<file path="src/rtl/scan_pkg.sv">
// scan_pkg: shared types and constants for the scan_counter4 slice.
//   scan_state_t : scan FSM states (IDLE, SHOW, BLANK)
//   scan_idx_t   : 2-bit select index, {vystupB, vystupA}
//   IDX_FIRST / IDX_LAST : ends of the index range, used for wrap detection
//   idx_step     : modulo-4 index advance in either direction
package scan_pkg;

  typedef enum logic [1:0] {
    IDLE  = 2'd0,
    SHOW  = 2'd1,
    BLANK = 2'd2
  } scan_state_t;

  typedef logic [1:0] scan_idx_t;

  localparam scan_idx_t IDX_FIRST = 2'd0;
  localparam scan_idx_t IDX_LAST  = 2'd3;

  // 2-bit arithmetic gives the modulo-4 wrap for free.
  function automatic scan_idx_t idx_step(input scan_idx_t idx, input logic down);
    return down ? scan_idx_t'(idx - 2'd1) : scan_idx_t'(idx + 2'd1);
  endfunction

endpackage

</file>
<file path="src/rtl/scan_prescaler.sv">
// scan_prescaler: CW-bit up-counter with a programmable terminal count.
// Shared by the SHOW and BLANK phases; the caller switches limit per phase.
//   clk, rst : clock, async active-high reset
//   clr      : synchronous clear to 0 (wins over en)
//   en       : count enable; at terminal count the counter restarts at 0
//   limit    : terminal-count value
//   tc       : high while the count equals limit
module scan_prescaler #(
  parameter int CW = 2
) (
  input  logic          clk,
  input  logic          rst,
  input  logic          clr,
  input  logic          en,
  input  logic [CW-1:0] limit,
  output logic          tc
);

  logic [CW-1:0] cnt;

  assign tc = (cnt == limit);

  always_ff @(posedge clk or posedge rst) begin
    if (rst) begin
      cnt <= '0;
    end else if (clr) begin
      cnt <= '0;
    end else if (en) begin
      cnt <= tc ? '0 : cnt + 1'b1;
    end
  end

endmodule

</file>
<file path="src/rtl/scan_counter4.sv">
// scan_counter4: 2-bit select generator for the 1-of-4 decoder, used for
// display digit scanning and round-robin row/lamp selection.
// Optional build macro SCAN_BLANK_EN inserts a BLANK gap (vystupEN low,
// index held) between slots; without it the index advances straight from
// the end of one SHOW slot into the next.
//   clk, rst : clock, async active-high reset
//   en       : scan enable (level)
//   dir      : 0 = count up, 1 = count down (sampled on advance edges only)
//   vystupA  : select LSB   vystupB : select MSB
//   vystupEN : high while the current select is being shown
//   wrap     : one-cycle pulse on the cycle the wrapped index first appears
//
// state | meaning
// IDLE  | disabled, prescaler cleared, index held, vystupEN low
// SHOW  | index displayed for DIV cycles, vystupEN high
// BLANK | gap of BLANK cycles, old index held, vystupEN low (SCAN_BLANK_EN)
module scan_counter4
  import scan_pkg::*;
#(
  parameter int DIV   = 50000,
  parameter int BLANK = 500
) (
  input  logic clk,
  input  logic rst,
  input  logic en,
  input  logic dir,
  output logic vystupA,
  output logic vystupB,
  output logic vystupEN,
  output logic wrap
);

  localparam int CW = $clog2(DIV);

  if (DIV < 2) begin : g_bad_div
    $error("scan_counter4: DIV must be >= 2");
  end
`ifdef SCAN_BLANK_EN
  if (BLANK < 1 || BLANK >= DIV) begin : g_bad_blank
    $error("scan_counter4: BLANK must satisfy 1 <= BLANK < DIV");
  end
`endif

  localparam logic [CW-1:0] LIM_SHOW  = CW'(DIV - 1);
  // Without SCAN_BLANK_EN the FSM never reaches BLANK, so this limit is dead.
  localparam logic [CW-1:0] LIM_BLANK = CW'(BLANK - 1);

  scan_state_t   state, state_nxt;
  scan_idx_t     idx, idx_nxt, adv_idx;
  logic          en_nxt, wrap_nxt, adv_wrap;
  logic          p_clr, p_en, p_tc;
  logic [CW-1:0] p_limit;

  assign p_limit  = (state == BLANK) ? LIM_BLANK : LIM_SHOW;
  assign adv_idx  = idx_step(idx, dir);
  assign adv_wrap = dir ? (idx == IDX_FIRST) : (idx == IDX_LAST);

  scan_prescaler #(.CW(CW)) u_presc (
    .clk   (clk),
    .rst   (rst),
    .clr   (p_clr),
    .en    (p_en),
    .limit (p_limit),
    .tc    (p_tc)
  );

  always_comb begin
    state_nxt = state;
    idx_nxt   = idx;
    en_nxt    = 1'b0;
    wrap_nxt  = 1'b0;
    p_clr     = 1'b0;
    p_en      = 1'b0;
    case (state)
      IDLE: begin
        p_clr = 1'b1;
        if (en) begin
          state_nxt = SHOW;
          en_nxt    = 1'b1;
        end
      end
      SHOW: begin
        if (!en) begin
          state_nxt = IDLE;
          p_clr     = 1'b1;
        end else begin
          p_en   = 1'b1;
          en_nxt = 1'b1;
          if (p_tc) begin
`ifdef SCAN_BLANK_EN
            state_nxt = BLANK;
            en_nxt    = 1'b0;
`else
            idx_nxt  = adv_idx;
            wrap_nxt = adv_wrap;
`endif
          end
        end
      end
`ifdef SCAN_BLANK_EN
      BLANK: begin
        if (!en) begin
          state_nxt = IDLE;
          p_clr     = 1'b1;
        end else begin
          p_en = 1'b1;
          if (p_tc) begin
            // New index and vystupEN rise together on this edge.
            state_nxt = SHOW;
            en_nxt    = 1'b1;
            idx_nxt   = adv_idx;
            wrap_nxt  = adv_wrap;
          end
        end
      end
`endif
      default: begin
        state_nxt = IDLE;
        p_clr     = 1'b1;
      end
    endcase
  end

  always_ff @(posedge clk or posedge rst) begin
    if (rst) begin
      state    <= IDLE;
      idx      <= IDX_FIRST;
      vystupEN <= 1'b0;
      wrap     <= 1'b0;
    end else begin
      state    <= state_nxt;
      idx      <= idx_nxt;
      vystupEN <= en_nxt;
      wrap     <= wrap_nxt;
    end
  end

  assign vystupA = idx[0];
  assign vystupB = idx[1];

endmodule

</file>
<file path="config.mk">
export PLATFORM = ihp-sg13g2
export DESIGN_NAME = scan_counter4
export DESIGN_NICKNAME = d
export VERILOG_FILES = /design/src/rtl/scan_pkg.sv /design/src/rtl/scan_prescaler.sv /design/src/rtl/scan_counter4.sv
export SDC_FILE = /design/constraint.sdc
export NUM_CORES = 1
export LEC_CHECK = 0
export BUFFER_PORTS_ARGS = -buffer_cell sg13g2_buf_2
export CORE_MARGIN = 25
export CORE_UTILIZATION = 40
export CTS_CLUSTER_SIZE = 8
export DETAILED_ROUTE_END_ITERATION = 8
export HOLD_SLACK_MARGIN = 0.08
export PLACE_DENSITY_LB_ADDON = 0.3
export SYNTH_ARGS = -nofsm -noshare
export SYNTH_HDL_FRONTEND = slang
export SYNTH_SLANG_ARGS = --single-unit
</file>
<file path="constraint.sdc">
create_clock -name clk -period 2.6 [get_ports clk]
set_clock_uncertainty 0.15 [all_clocks]
set_input_delay 0.26 -clock clk [delete_from_list [all_inputs] [get_ports clk]]
set_output_delay 0.26 -clock clk [all_outputs]
set_load 0.05 [all_outputs]
</file>
======== Yosys cells after proc, flatten, opt, wreduce, memory -nomap -nowiden ========
Cells that the tools add are included.
Widths: inputs -> output; s select.
word-level totals
  register bits ........................... 22
  input bits .............................. 4
  output and inout port bits .............. 4
  logic and storage cells ................. 35
cells by class
  add/sub/neg operators ................... 3
  equal/unequal tests ..................... 5
  muxes and demuxes ....................... 16
  reductions and logical operators ........ 6
operators with widths
  cell                   number
  $mux 16                3
  $add 16x1->16 const B  1
  $eq 16x16->1 const B   1
  $mux 1                 9
  $mux 2                 3
  $logic_not 2->1        2
  $ne 2x2->1 const B     2
  $pmux 2 s2             1
  $reduce_and 3->1       1
  $add 2x1->2 const B    1
  $eq 2x1->1 const B     1
  $eq 2x2->1 const B     1
  $reduce_and 2->1       1
  $reduce_bool 2->1      1
  $reduce_or 2->1        1
  $sub 2x1->2 const B    1

======== Logic depth before layout (Yosys ltp) ========
Gate-level depths: netlist of run 1.
  depth after elaboration ................. 5
  gate-level depth with buffers ........... 5
  depth with buffers taken out ............ 4

======== Cells and area by module ========
A second synthesis of run 1 with hierarchy kept.
unflattened totals
  cells, all modules ...................... 148
  area total of the unflattened synthesis .. 2286.1 µm²
modules (own cells, without submodules)
  module          instances  cells each  area an instance (µm²)  sequential area each (µm²)
  scan_prescaler  1          128         1897.9                  783.8
  scan_counter4   1          20          388.2                   244.9

======== Least setup slack after synthesis of run 1 ========
No wires, ideal clock.
  kind .................................... register to register
  from .................................... reg u_presc.cnt[0]
  to ...................................... reg idx[1]
  library setup time ...................... 0.130 ns
  data arrival time ....................... 0.895 ns
  data required time ...................... 2.320 ns
  setup slack ............................. 1.425 ns
  stages on the path, launching flop included .. 5
  path buffers ............................ 0
  period minus slack after synthesis ...... 1.175 ns
  cells stage by stage .................... dfrbpq_1 nand4_1 or4_1 nor4_1 xor2_1
on the way
  longest elaborated chain between the ends .. 2
ends and longest elaborated chain
  what                        RTL line              RTL
  start, declared             scan_prescaler.sv:19  logic [CW-1:0] cnt;
  start signal, assigned      scan_prescaler.sv:29  cnt <= tc ? '0 : cnt + 1'b1;
  $eq 16x16->1                scan_prescaler.sv:21  assign tc = (cnt == limit);
  $reduce_and 3->1 (no line)  -
  end signal, assigned        scan_counter4.sv:132  idx <= idx_nxt;
  end, declared               scan_counter4.sv:49   scan_idx_t idx, idx_nxt, adv_idx;
No other way between the ends.
A chain may end at the register's enable or synchronous reset.

======== Worst setup path after layout of run 1 ========
  from .................................... reg u_presc.cnt[0]
  to ...................................... reg u_presc.cnt[4]
on the way
  longest elaborated chain between the ends .. 4
  elaborated cells on any way between the ends .. 5
  those cells by class .................... 1 x add/sub; 1 x eq/ne; 3 x mux
ends and longest elaborated chain
  what                                                  RTL line                                    RTL
  $add 16x1->16 / $eq 16x16->1 (equally long branches)  scan_prescaler.sv:29, scan_prescaler.sv:21
  $mux 16 *                                             scan_prescaler.sv:29
  $mux 16 *                                             scan_prescaler.sv:28                        end else if (en) begin
  $mux 16 *                                             scan_prescaler.sv:26                        end else if (clr) begin
Mark *: on every way between the ends. The rest lies on a longest branch, timed or not. The select of a mux whose other input is x is not followed.

==> impl_metrics.ini, run 1 <==
[routing]
antenna_left = 0
drt_iter0_drc = 68
wl_metal3_microns = 990
vias = 694
viasPerCell = 5.93
drt-metal2-wl_microns = 1300
wirelength_microns = 2430
wl_metal4_microns = 128
firstDrtPassIters = 4
routedWlPerCell_microns = 20.7
drcViolationCount = 0

[global_route]
grt_pass1_vias = 756
grt-ovfl-total = 0
grt_pass1_wl_microns = 4360
antenna_found_initial = 0
grt_start_max_net_pins = 9
grt_usage = 0.0290

[layout]
final_layout_size_suffix_gt1_frac = 0.103
fill_cells = 252
fin_area_sq_mm = 0.00195
nets = 120
area_delta_synth_final_pct = 8.57
diodes = 0
post-route-util = 0.459

[floorplan]
rows = 17
io_pins = 8
dieHeight_microns = 117
die_x_microns = 117
core_sq_mm = 0.00426
initial_core_util = 0.423
taps = 0
die_area_sq_mm = 0.0137

[timing]
final_max_slew_viol_count = 0
max_freq_ghz = 0.689
finalSetupTns_ns = 0
drv_fanout = 0
rsz0062_at_grt = false
hold_viol = 0
setup_ws_ns = 1.15
max_slew_margin = 0.871
setup-violations-final = 0
period_minus_slack_ns = 1.45
post-route-period-util = 0.559
tightestPinTransition_ns = 0.324

[synthesis]
netlist_area_sq_mm = 0.00180
synth_area_per_cell_sq_um = 18.2
syn_nets = 103
syn_inst = 99
ys_types = 18
ys_ff_latch = 21
yosysWarnings = 1
yosysSeqAreaShare = 0.572

[clock_network]
clk_pin_slew_ns = 0.06
numClockSinks = 21
clk_path_buf_depth = 2
htreeDepth = 2
root_buffer = buf_2
tritoncts = done
postCtsSetupRepairBufs = 0
cts_resized = 0
ctsHoldBuffers = 1
clkLatencyLatePin_ns = 0.19
numCtsBuffers = 5

[pwr]
irDropWorstVdd_mv = 1.74
p_per_area_mw_per_mm2 = 286
power.total_uw = 558
p_leak_uw = 0.150

[worst_setup_path]
crit_type = reg -> reg
worstSetupEndpointType = flip-flop
rrSetupSlack_ns = 1.15
timing.rr.start = u_presc.cnt[0]
crit_end = u_presc.cnt[4]
path_max_fanout = 7
reg2reg_depth = 4
cp.arrival_ns = 1.37
r2r_end = u_presc.cnt[4]
start_kind = flip-flop
critPathRequiredTime_ns = 2.52
crit_start = u_presc.cnt[0]

[placed_design]
pre_cts_ws_ns = 1.16
post-dp-hpwl_microns = 1950
port_buffers = 7
postPlaceCellArea_sq_mm = 0.00188
gp_congestion = 0.462

[outcome]
status = finished clean

[worst_hold_path]
hold_path.class = reg -> reg

[flow_run]
drv_cap = 0
==> layer usage <==
metal,global-route usage,part of all wire,vias up
Metal1,-,-,384
Metal5,0,0.0045,-
Metal2,0.0728,0.53,285
Metal4,0.00271,0.053,2
Metal3,0.0440,0.41,23
==> synthesized netlist by cell type <==
cell / count / share of area
dfrbpq_1: 21 / 0.57
nor2_1: 20 / 0.081
xnor2_1: 14 / 0.11
nor4_1: 8 / 0.048
inv_1: 5 / 0.015
nand2_1: 5 / 0.020
nand4_1: 5 / 0.030
xor2_1: 4 / 0.032
nand3_1: 3 / 0.015
nor3_1: 3 / 0.015
and2_1: 2 / 0.010
buf_1: 2 / 0.0081
o21ai_1: 2 / 0.010
buf_2: 1 / 0.0050
nand2b_1: 1 / 0.0050
nand3b_1: 1 / 0.0071
nor2b_1: 1 / 0.0050
or4_1: 1 / 0.0081
==> cell usage in the layout, fill, tap and decap left out, drive strengths merged <==
cell,instances
nor2,20
nand2b,1
dlygate4sd3,1
nand2,5
and2,2
dfrbpq,21
buf,17
nand3,3
xnor2,14
nand4,5
nor2b,1
o21ai,2
nor3,3
inv,8
nand3b,1
nor4,8
xor2,4
or4,1
==> layout make-up <==
class                      instances  area [sq um]  area share
clock buffer                       5          45.4      0.0232
sequential                        21          1030       0.526
inverter                           5          27.2      0.0139
multi-input combinational         70           720       0.369
clock inverter                     3          16.3     0.00836
timing repair buffer              13           116      0.0594
==> kinds of logic (layout without fill, tap and decap cells) <==
kind of cell           after synthesis  count (layout)  share of synthesized area
flip-flops                          21              21                      0.572
AND/OR/NAND/NOR                     50              50                      0.245
AO/OA/AOI/OAI                        2               2                     0.0101
XOR/XNOR                            18              18                      0.145
buffers and inverters                8              26                     0.0282
==> through the flow <==
stage / instances / hold WS (ns)
3_5_place_dp: 108 / 0.150
4_1_cts: 117 / 0.170
2_1_floorplan: 99 / 0.133
3_3_place_gp: 108 / 0.143
6_report: 117 / 0.165
5_1_grt: 117 / 0.177
==> how the worst min path moves through the flow <==
stage                        start              to  slack (ns)  cells past startpoint
finish                      idx[1]          idx[1]        0.17                      1
global route                   dir          idx[1]        0.18                      4
CTS                         idx[1]          idx[1]        0.17                      1
detailed placement          idx[1]          idx[1]        0.15                      1
global placement            idx[1]          idx[1]        0.14                      1
floorplan           u_presc.cnt[0]  u_presc.cnt[0]        0.13                      1
==> flip-flops by register name, summed over array words and instances, names as in the netlist <==
register     count
wrap             1
u_presc.cnt     16
idx              2
state            1
vystupEN         1
==> power by group <==
part / internal, uW / switching, uW
clock network: 41.8 / 65.5
registers: 435 / 1.22
logic: 4.74 / 9.33
==> critical path: stages (launching register included) <==
cell and delay, ns:
dfrbpq_1 0.24, nand4_1 0.32, or4_1 0.29, o21ai_1 0.25, nor2_1 0.09
Note: power is estimated with default switching activity, not from simulation.
==> inputs of run 2 (changes only) <==
clock period = 1.3 ns   (was 2.6 ns; I/O delays follow)
==> run 2 against run 1 <==
Effect of this change: non-clock buffer count increased by 5; wire length increased by 14%; critical path depth unchanged; clock power increased by 110%.
==> impl_metrics.ini, run 2 (synthesis gave the netlist of run 1 again) <==
[outcome]
status = finished clean

[global_route]
grt_start_max_net_pins = 9
antenna_found_initial = 0
grt_pass1_wl_microns = 4590
grt_usage = 0.0309
grt_pass1_vias = 766
grt-ovfl-total = 0

[floorplan]
io_pins = 8
rows = 17
initial_core_util = 0.423
taps = 0
die_x_microns = 117
core_sq_mm = 0.00426
dieHeight_microns = 117
die_area_sq_mm = 0.0137

[timing]
period_minus_slack_ns = 1.24
setup_ws_ns = 0.0580
max_freq_ghz = 0.805
final_max_slew_viol_count = 0
hold_viol = 0
hold_ws_ns = 0.150
setup-violations-final = 0
rsz0062_at_grt = true
max_slew_margin = 0.905
tightestPinTransition_ns = 0.239
post-route-period-util = 0.955
drv_fanout = 0

[routing]
drcViolationCount = 0
routedWlPerCell_microns = 22.7
viasPerCell = 5.91
antenna_left = 0
vias = 721
wirelength_microns = 2760
firstDrtPassIters = 4
drt_iter0_drc = 47

[placed_design]
gp_congestion = 0.466
pre_cts_ws_ns = 0.0841
port_buffers = 7
post-dp-hpwl_microns = 2060

[layout]
largest_reg_flops = 16
mostFrequentLayoutCells = 21 x dfrbpq_1, 20 x nor2_1, 16 x buf_2
multiInputGateArea_sq_um = 742
final_layout_size_suffix_gt1_frac = 0.148
largest_register = u_presc.cnt
regArea_sq_mm = 0.00103
diodes = 0
nets = 125
final_common_cell = dfrbpq_1
area_delta_synth_final_pct = 12.7
fill_cells = 252
top_regs = u_presc.cnt: 16 flops, idx: 2 flops

[pwr]
p_per_area_mw_per_mm2 = 555
power.total_uw = 1130
irDropWorstVdd_mv = 3.07
p_leak_uw = 0.144

[clock_network]
htreeDepth = 2
numCtsBuffers = 5
clk_path_buf_depth = 2
numClockSinks = 21
root_buffer = buf_2
postCtsSetupRepairBufs = 0
clkLatencyLatePin_ns = 0.20
clk_pin_slew_ns = 0.07
tritoncts = done

[worst_setup_path]
crit_type = reg -> reg
worstSetupEndpointType = flip-flop
start_kind = flip-flop
critPathMaxStageDelay_ns = 0.25
reg2reg_depth = 4
critPathRequiredTime_ns = 1.22
crit_chain = nand4_1, or4_1, nor4_1, xor2_1
slowest_stage = or4_1
cp.arrival_ns = 1.16
path_max_fanout = 3
rrSetupSlack_ns = 0.06

[worst_hold_path]
hold_path.class = in -> async

[flow_run]
drv_cap = 0
## run 2: changes by cell type in the layout (fill, tap and decap cells not counted), sizes merged
cell         delta
dlygate4sd3     +1
buf             +4
## run 2: worst max-delay path, delay by kind of cell (launching register included)
kind	cells	cell delay (ns)
xor gates and xnor gates	1	0.15
and+or+nand+nor	3	0.60
DFF	1	0.22
## run 2: layout make-up
class,instances,area share
clock buffer,5,0.0224
clock inverter,3,0.00805
inverter,5,0.0134
multi-input combinational,70,0.366
sequential,21,0.507
timing repair buffer,18,0.0832
## run 2: path summary, 6_finish.rpt
path | end | start
min in group clk | idx[1] | idx[1]
min reg2reg | idx[1] | idx[1]
min | u_presc.cnt[15] | rst
max | idx[1] | u_presc.cnt[2]
max reg2reg | idx[1] | u_presc.cnt[2]
max in group asynchronous | idx[0] | rst
## run 2: per-layer routing
metal	track usage	wire length, microns	part of all wire
Metal3	0.0495	1170	0.42
Metal5	0	0	0
Metal2	0.0768	1490	0.54
Metal4	0.000677	104	0.038
## run 2: per-stage QoR
| stage | utilization | area [sq um] | std cells | setup TNS [ns] |
|---|---|---|---|---|
| final | 0.477 | 2030 | 122 | 0 |
| after global routing | 0.477 | 2030 | 122 | -0.0317 |
| after CTS | 0.471 | 2000 | 122 | 0 |
| after detailed placement | 0.448 | 1910 | 112 | 0 |
| after global placement | 0.448 | 1910 | 112 | 0 |
| after floorplan | - | 1800 | 99 | 0 |
## run 2: timing repair
action	4_1_cts	5_1_grt
setup endpoints to repair	0	7
hold buffers	2	0
resized for setup	0	4
endpoints found under the hold margin	6	0
## run 2: report_power, final
part / switching (uW) / internal (uW) / total [uW]
clock: 137 / 83.7 / 220
sequential: 1.52 / 870 / 872
combinational: 21.0 / 12.6 / 33.7
==> inputs of run 3 (changes only) <==
RECOVER_POWER = 50   (was default)
==> run 3 against run 2 <==
Effect of this change: via count up 0.42%; register-to-register slack about the same; largest power group unchanged; critical endpoint unchanged; first-iteration DRC count up 8.5%; clock-buffer cell count unchanged; maximum frequency up 0.43%; die area unchanged; power about the same; global-route usage unchanged; critical path depth unchanged.
==> impl_metrics.ini, run 3 (synthesis gave the netlist of run 1 again) <==
[layout]
top_regs = u_presc.cnt: 16 flops, idx: 2 flops
area_delta_synth_final_pct = 12.4
largest_reg_flops = 16
final_common_cell = dfrbpq_1
largest_register = u_presc.cnt
nets = 125
diodes = 0
post-route-util = 0.475
mostFrequentLayoutCells = 21 x dfrbpq_1, 20 x nor2_1, 14 x xnor2_1
final_layout_size_suffix_gt1_frac = 0.123
fin_area_sq_mm = 0.00202
final_cells = 122

[pwr]
p_per_area_mw_per_mm2 = 556
pwr-share-clk = 0.196
p_seq_frac = 0.775
p_leak_uw = 0.144
irDropWorstVdd_mv = 3.07
p_int_uw = 965
switchingPower_uw = 160
p_sw_frac = 0.142
combPwrFrac = 0.029

[floorplan]
rows = 17
die_x_microns = 117
core_sq_mm = 0.00426
taps = 0
dieHeight_microns = 117
io_pins = 8
die_area_sq_mm = 0.0137
initial_core_util = 0.423

[placed_design]
gp_congestion = 0.466
port_buffers = 7
dp.cells = 112
postPlaceCellArea_sq_mm = 0.00191
post-dp-hpwl_microns = 2060

[worst_setup_path]
worstSetupEndpointType = flip-flop
r2r_end = idx[1]
path_max_fanout = 3
start_kind = flip-flop
reg2reg_depth = 4
rrSetupSlack_ns = 0.06
cp.arrival_ns = 1.16
crit_type = reg -> reg
crit_start = u_presc.cnt[2]
timing.rr.start = u_presc.cnt[2]
critPathRequiredTime_ns = 1.22

[timing]
hold_ws_ns = 0.141
max_slew_margin = 0.905
rsz0062_at_grt = true
finalSetupTns_ns = 0
drv_fanout = 0
setup-violations-final = 0
hold_viol = 0
max_freq_ghz = 0.809
post-route-period-util = 0.951
tightestPinTransition_ns = 0.239
period_minus_slack_ns = 1.24
final_max_slew_viol_count = 0

[clock_network]
htreeDepth = 2
numClockSinks = 21
root_buffer = buf_2
tritoncts = done
clkLatencyLatePin_ns = 0.20
numCtsBuffers = 5
clk_path_buf_depth = 2
clk_pin_slew_ns = 0.07
postCtsSetupRepairBufs = 0

[global_route]
grt_pass1_wl_microns = 4590
grt-ovfl-total = 0
grt_usage = 0.0309
grt_pass1_vias = 766
antenna_found_initial = 0
grt_start_max_net_pins = 9

[routing]
drcViolationCount = 0
drt_iter0_drc = 51
viasPerCell = 5.93
routedWlPerCell_microns = 22.6
vias = 724
wirelength_microns = 2760
firstDrtPassIters = 4
antenna_left = 0

[worst_hold_path]
hold_path.class = in -> async

[flow_run]
drv_cap = 0

[outcome]
status = finished clean
## run 3: cell count changes in the layout (fill, tap and decap cells not counted)
| cell | before | now |
|---|---|---|
| buf_2 | 16 | 13 |
| buf_1 | 5 | 8 |
## run 3: worst max path at each step
stage,endpoint,slack [ns],cells past startpoint
floorplan,idx[1],0.12,4
global placement,idx[1],0.11,4
detailed placement,idx[1],0.08,4
CTS,idx[1],0.05,4
global route,idx[1],-0.03,4
finish,idx[1],0.06,4
## run 3: repair_timing
item                       4_1_cts  5_1_grt
setup endpoints to repair        0        7
gates resized for setup          0        4
hold endpoints to repair         6        0
hold buffers                     2        0
## run 3: through the flow
stage                     setup slack, ns  total power, uW
after floorplan                     0.125              905
after global placement              0.111              918
after detailed placement           0.0841              918
after CTS                          0.0549             1130
after global routing              -0.0270             1170
final                              0.0634             1130
## run 3: cell type report
cell class	instances	area [sq um]
repair buffers	18	163
clock inverters	3	16.3
fillers	255	2230
clock buffers	5	45.4
inverters	5	27.2
flip-flops and latches	21	1030
multi-input cells	70	742
## run 3: layer usage
layer   share of wire  wire [microns]  up-vias  GRT usage
Metal1              -               -      390          -
Metal2           0.55            1510      320     0.0768
Metal3           0.42            1160       14     0.0495
Metal4          0.032              88        0   0.000677
Metal5              0               0        -          0
## run 3: critical path: stages, from the launching register on
cell	delay (ns)
dfrbpq_1	0.22
nand4_1	0.17
or4_1	0.25
nor4_1	0.18
xor2_1	0.14
## run 3: power groups by stage
stage / Clock [uW] / Sequential (uW) / Combinational, uW
floorplan: 0 / 891 / 14.9
global placement: 0 / 888 / 30.3
detailed placement: 0 / 888 / 30.9
CTS: 229 / 871 / 34.5
global route: 261 / 869 / 36.4
finish: 221 / 872 / 32.7
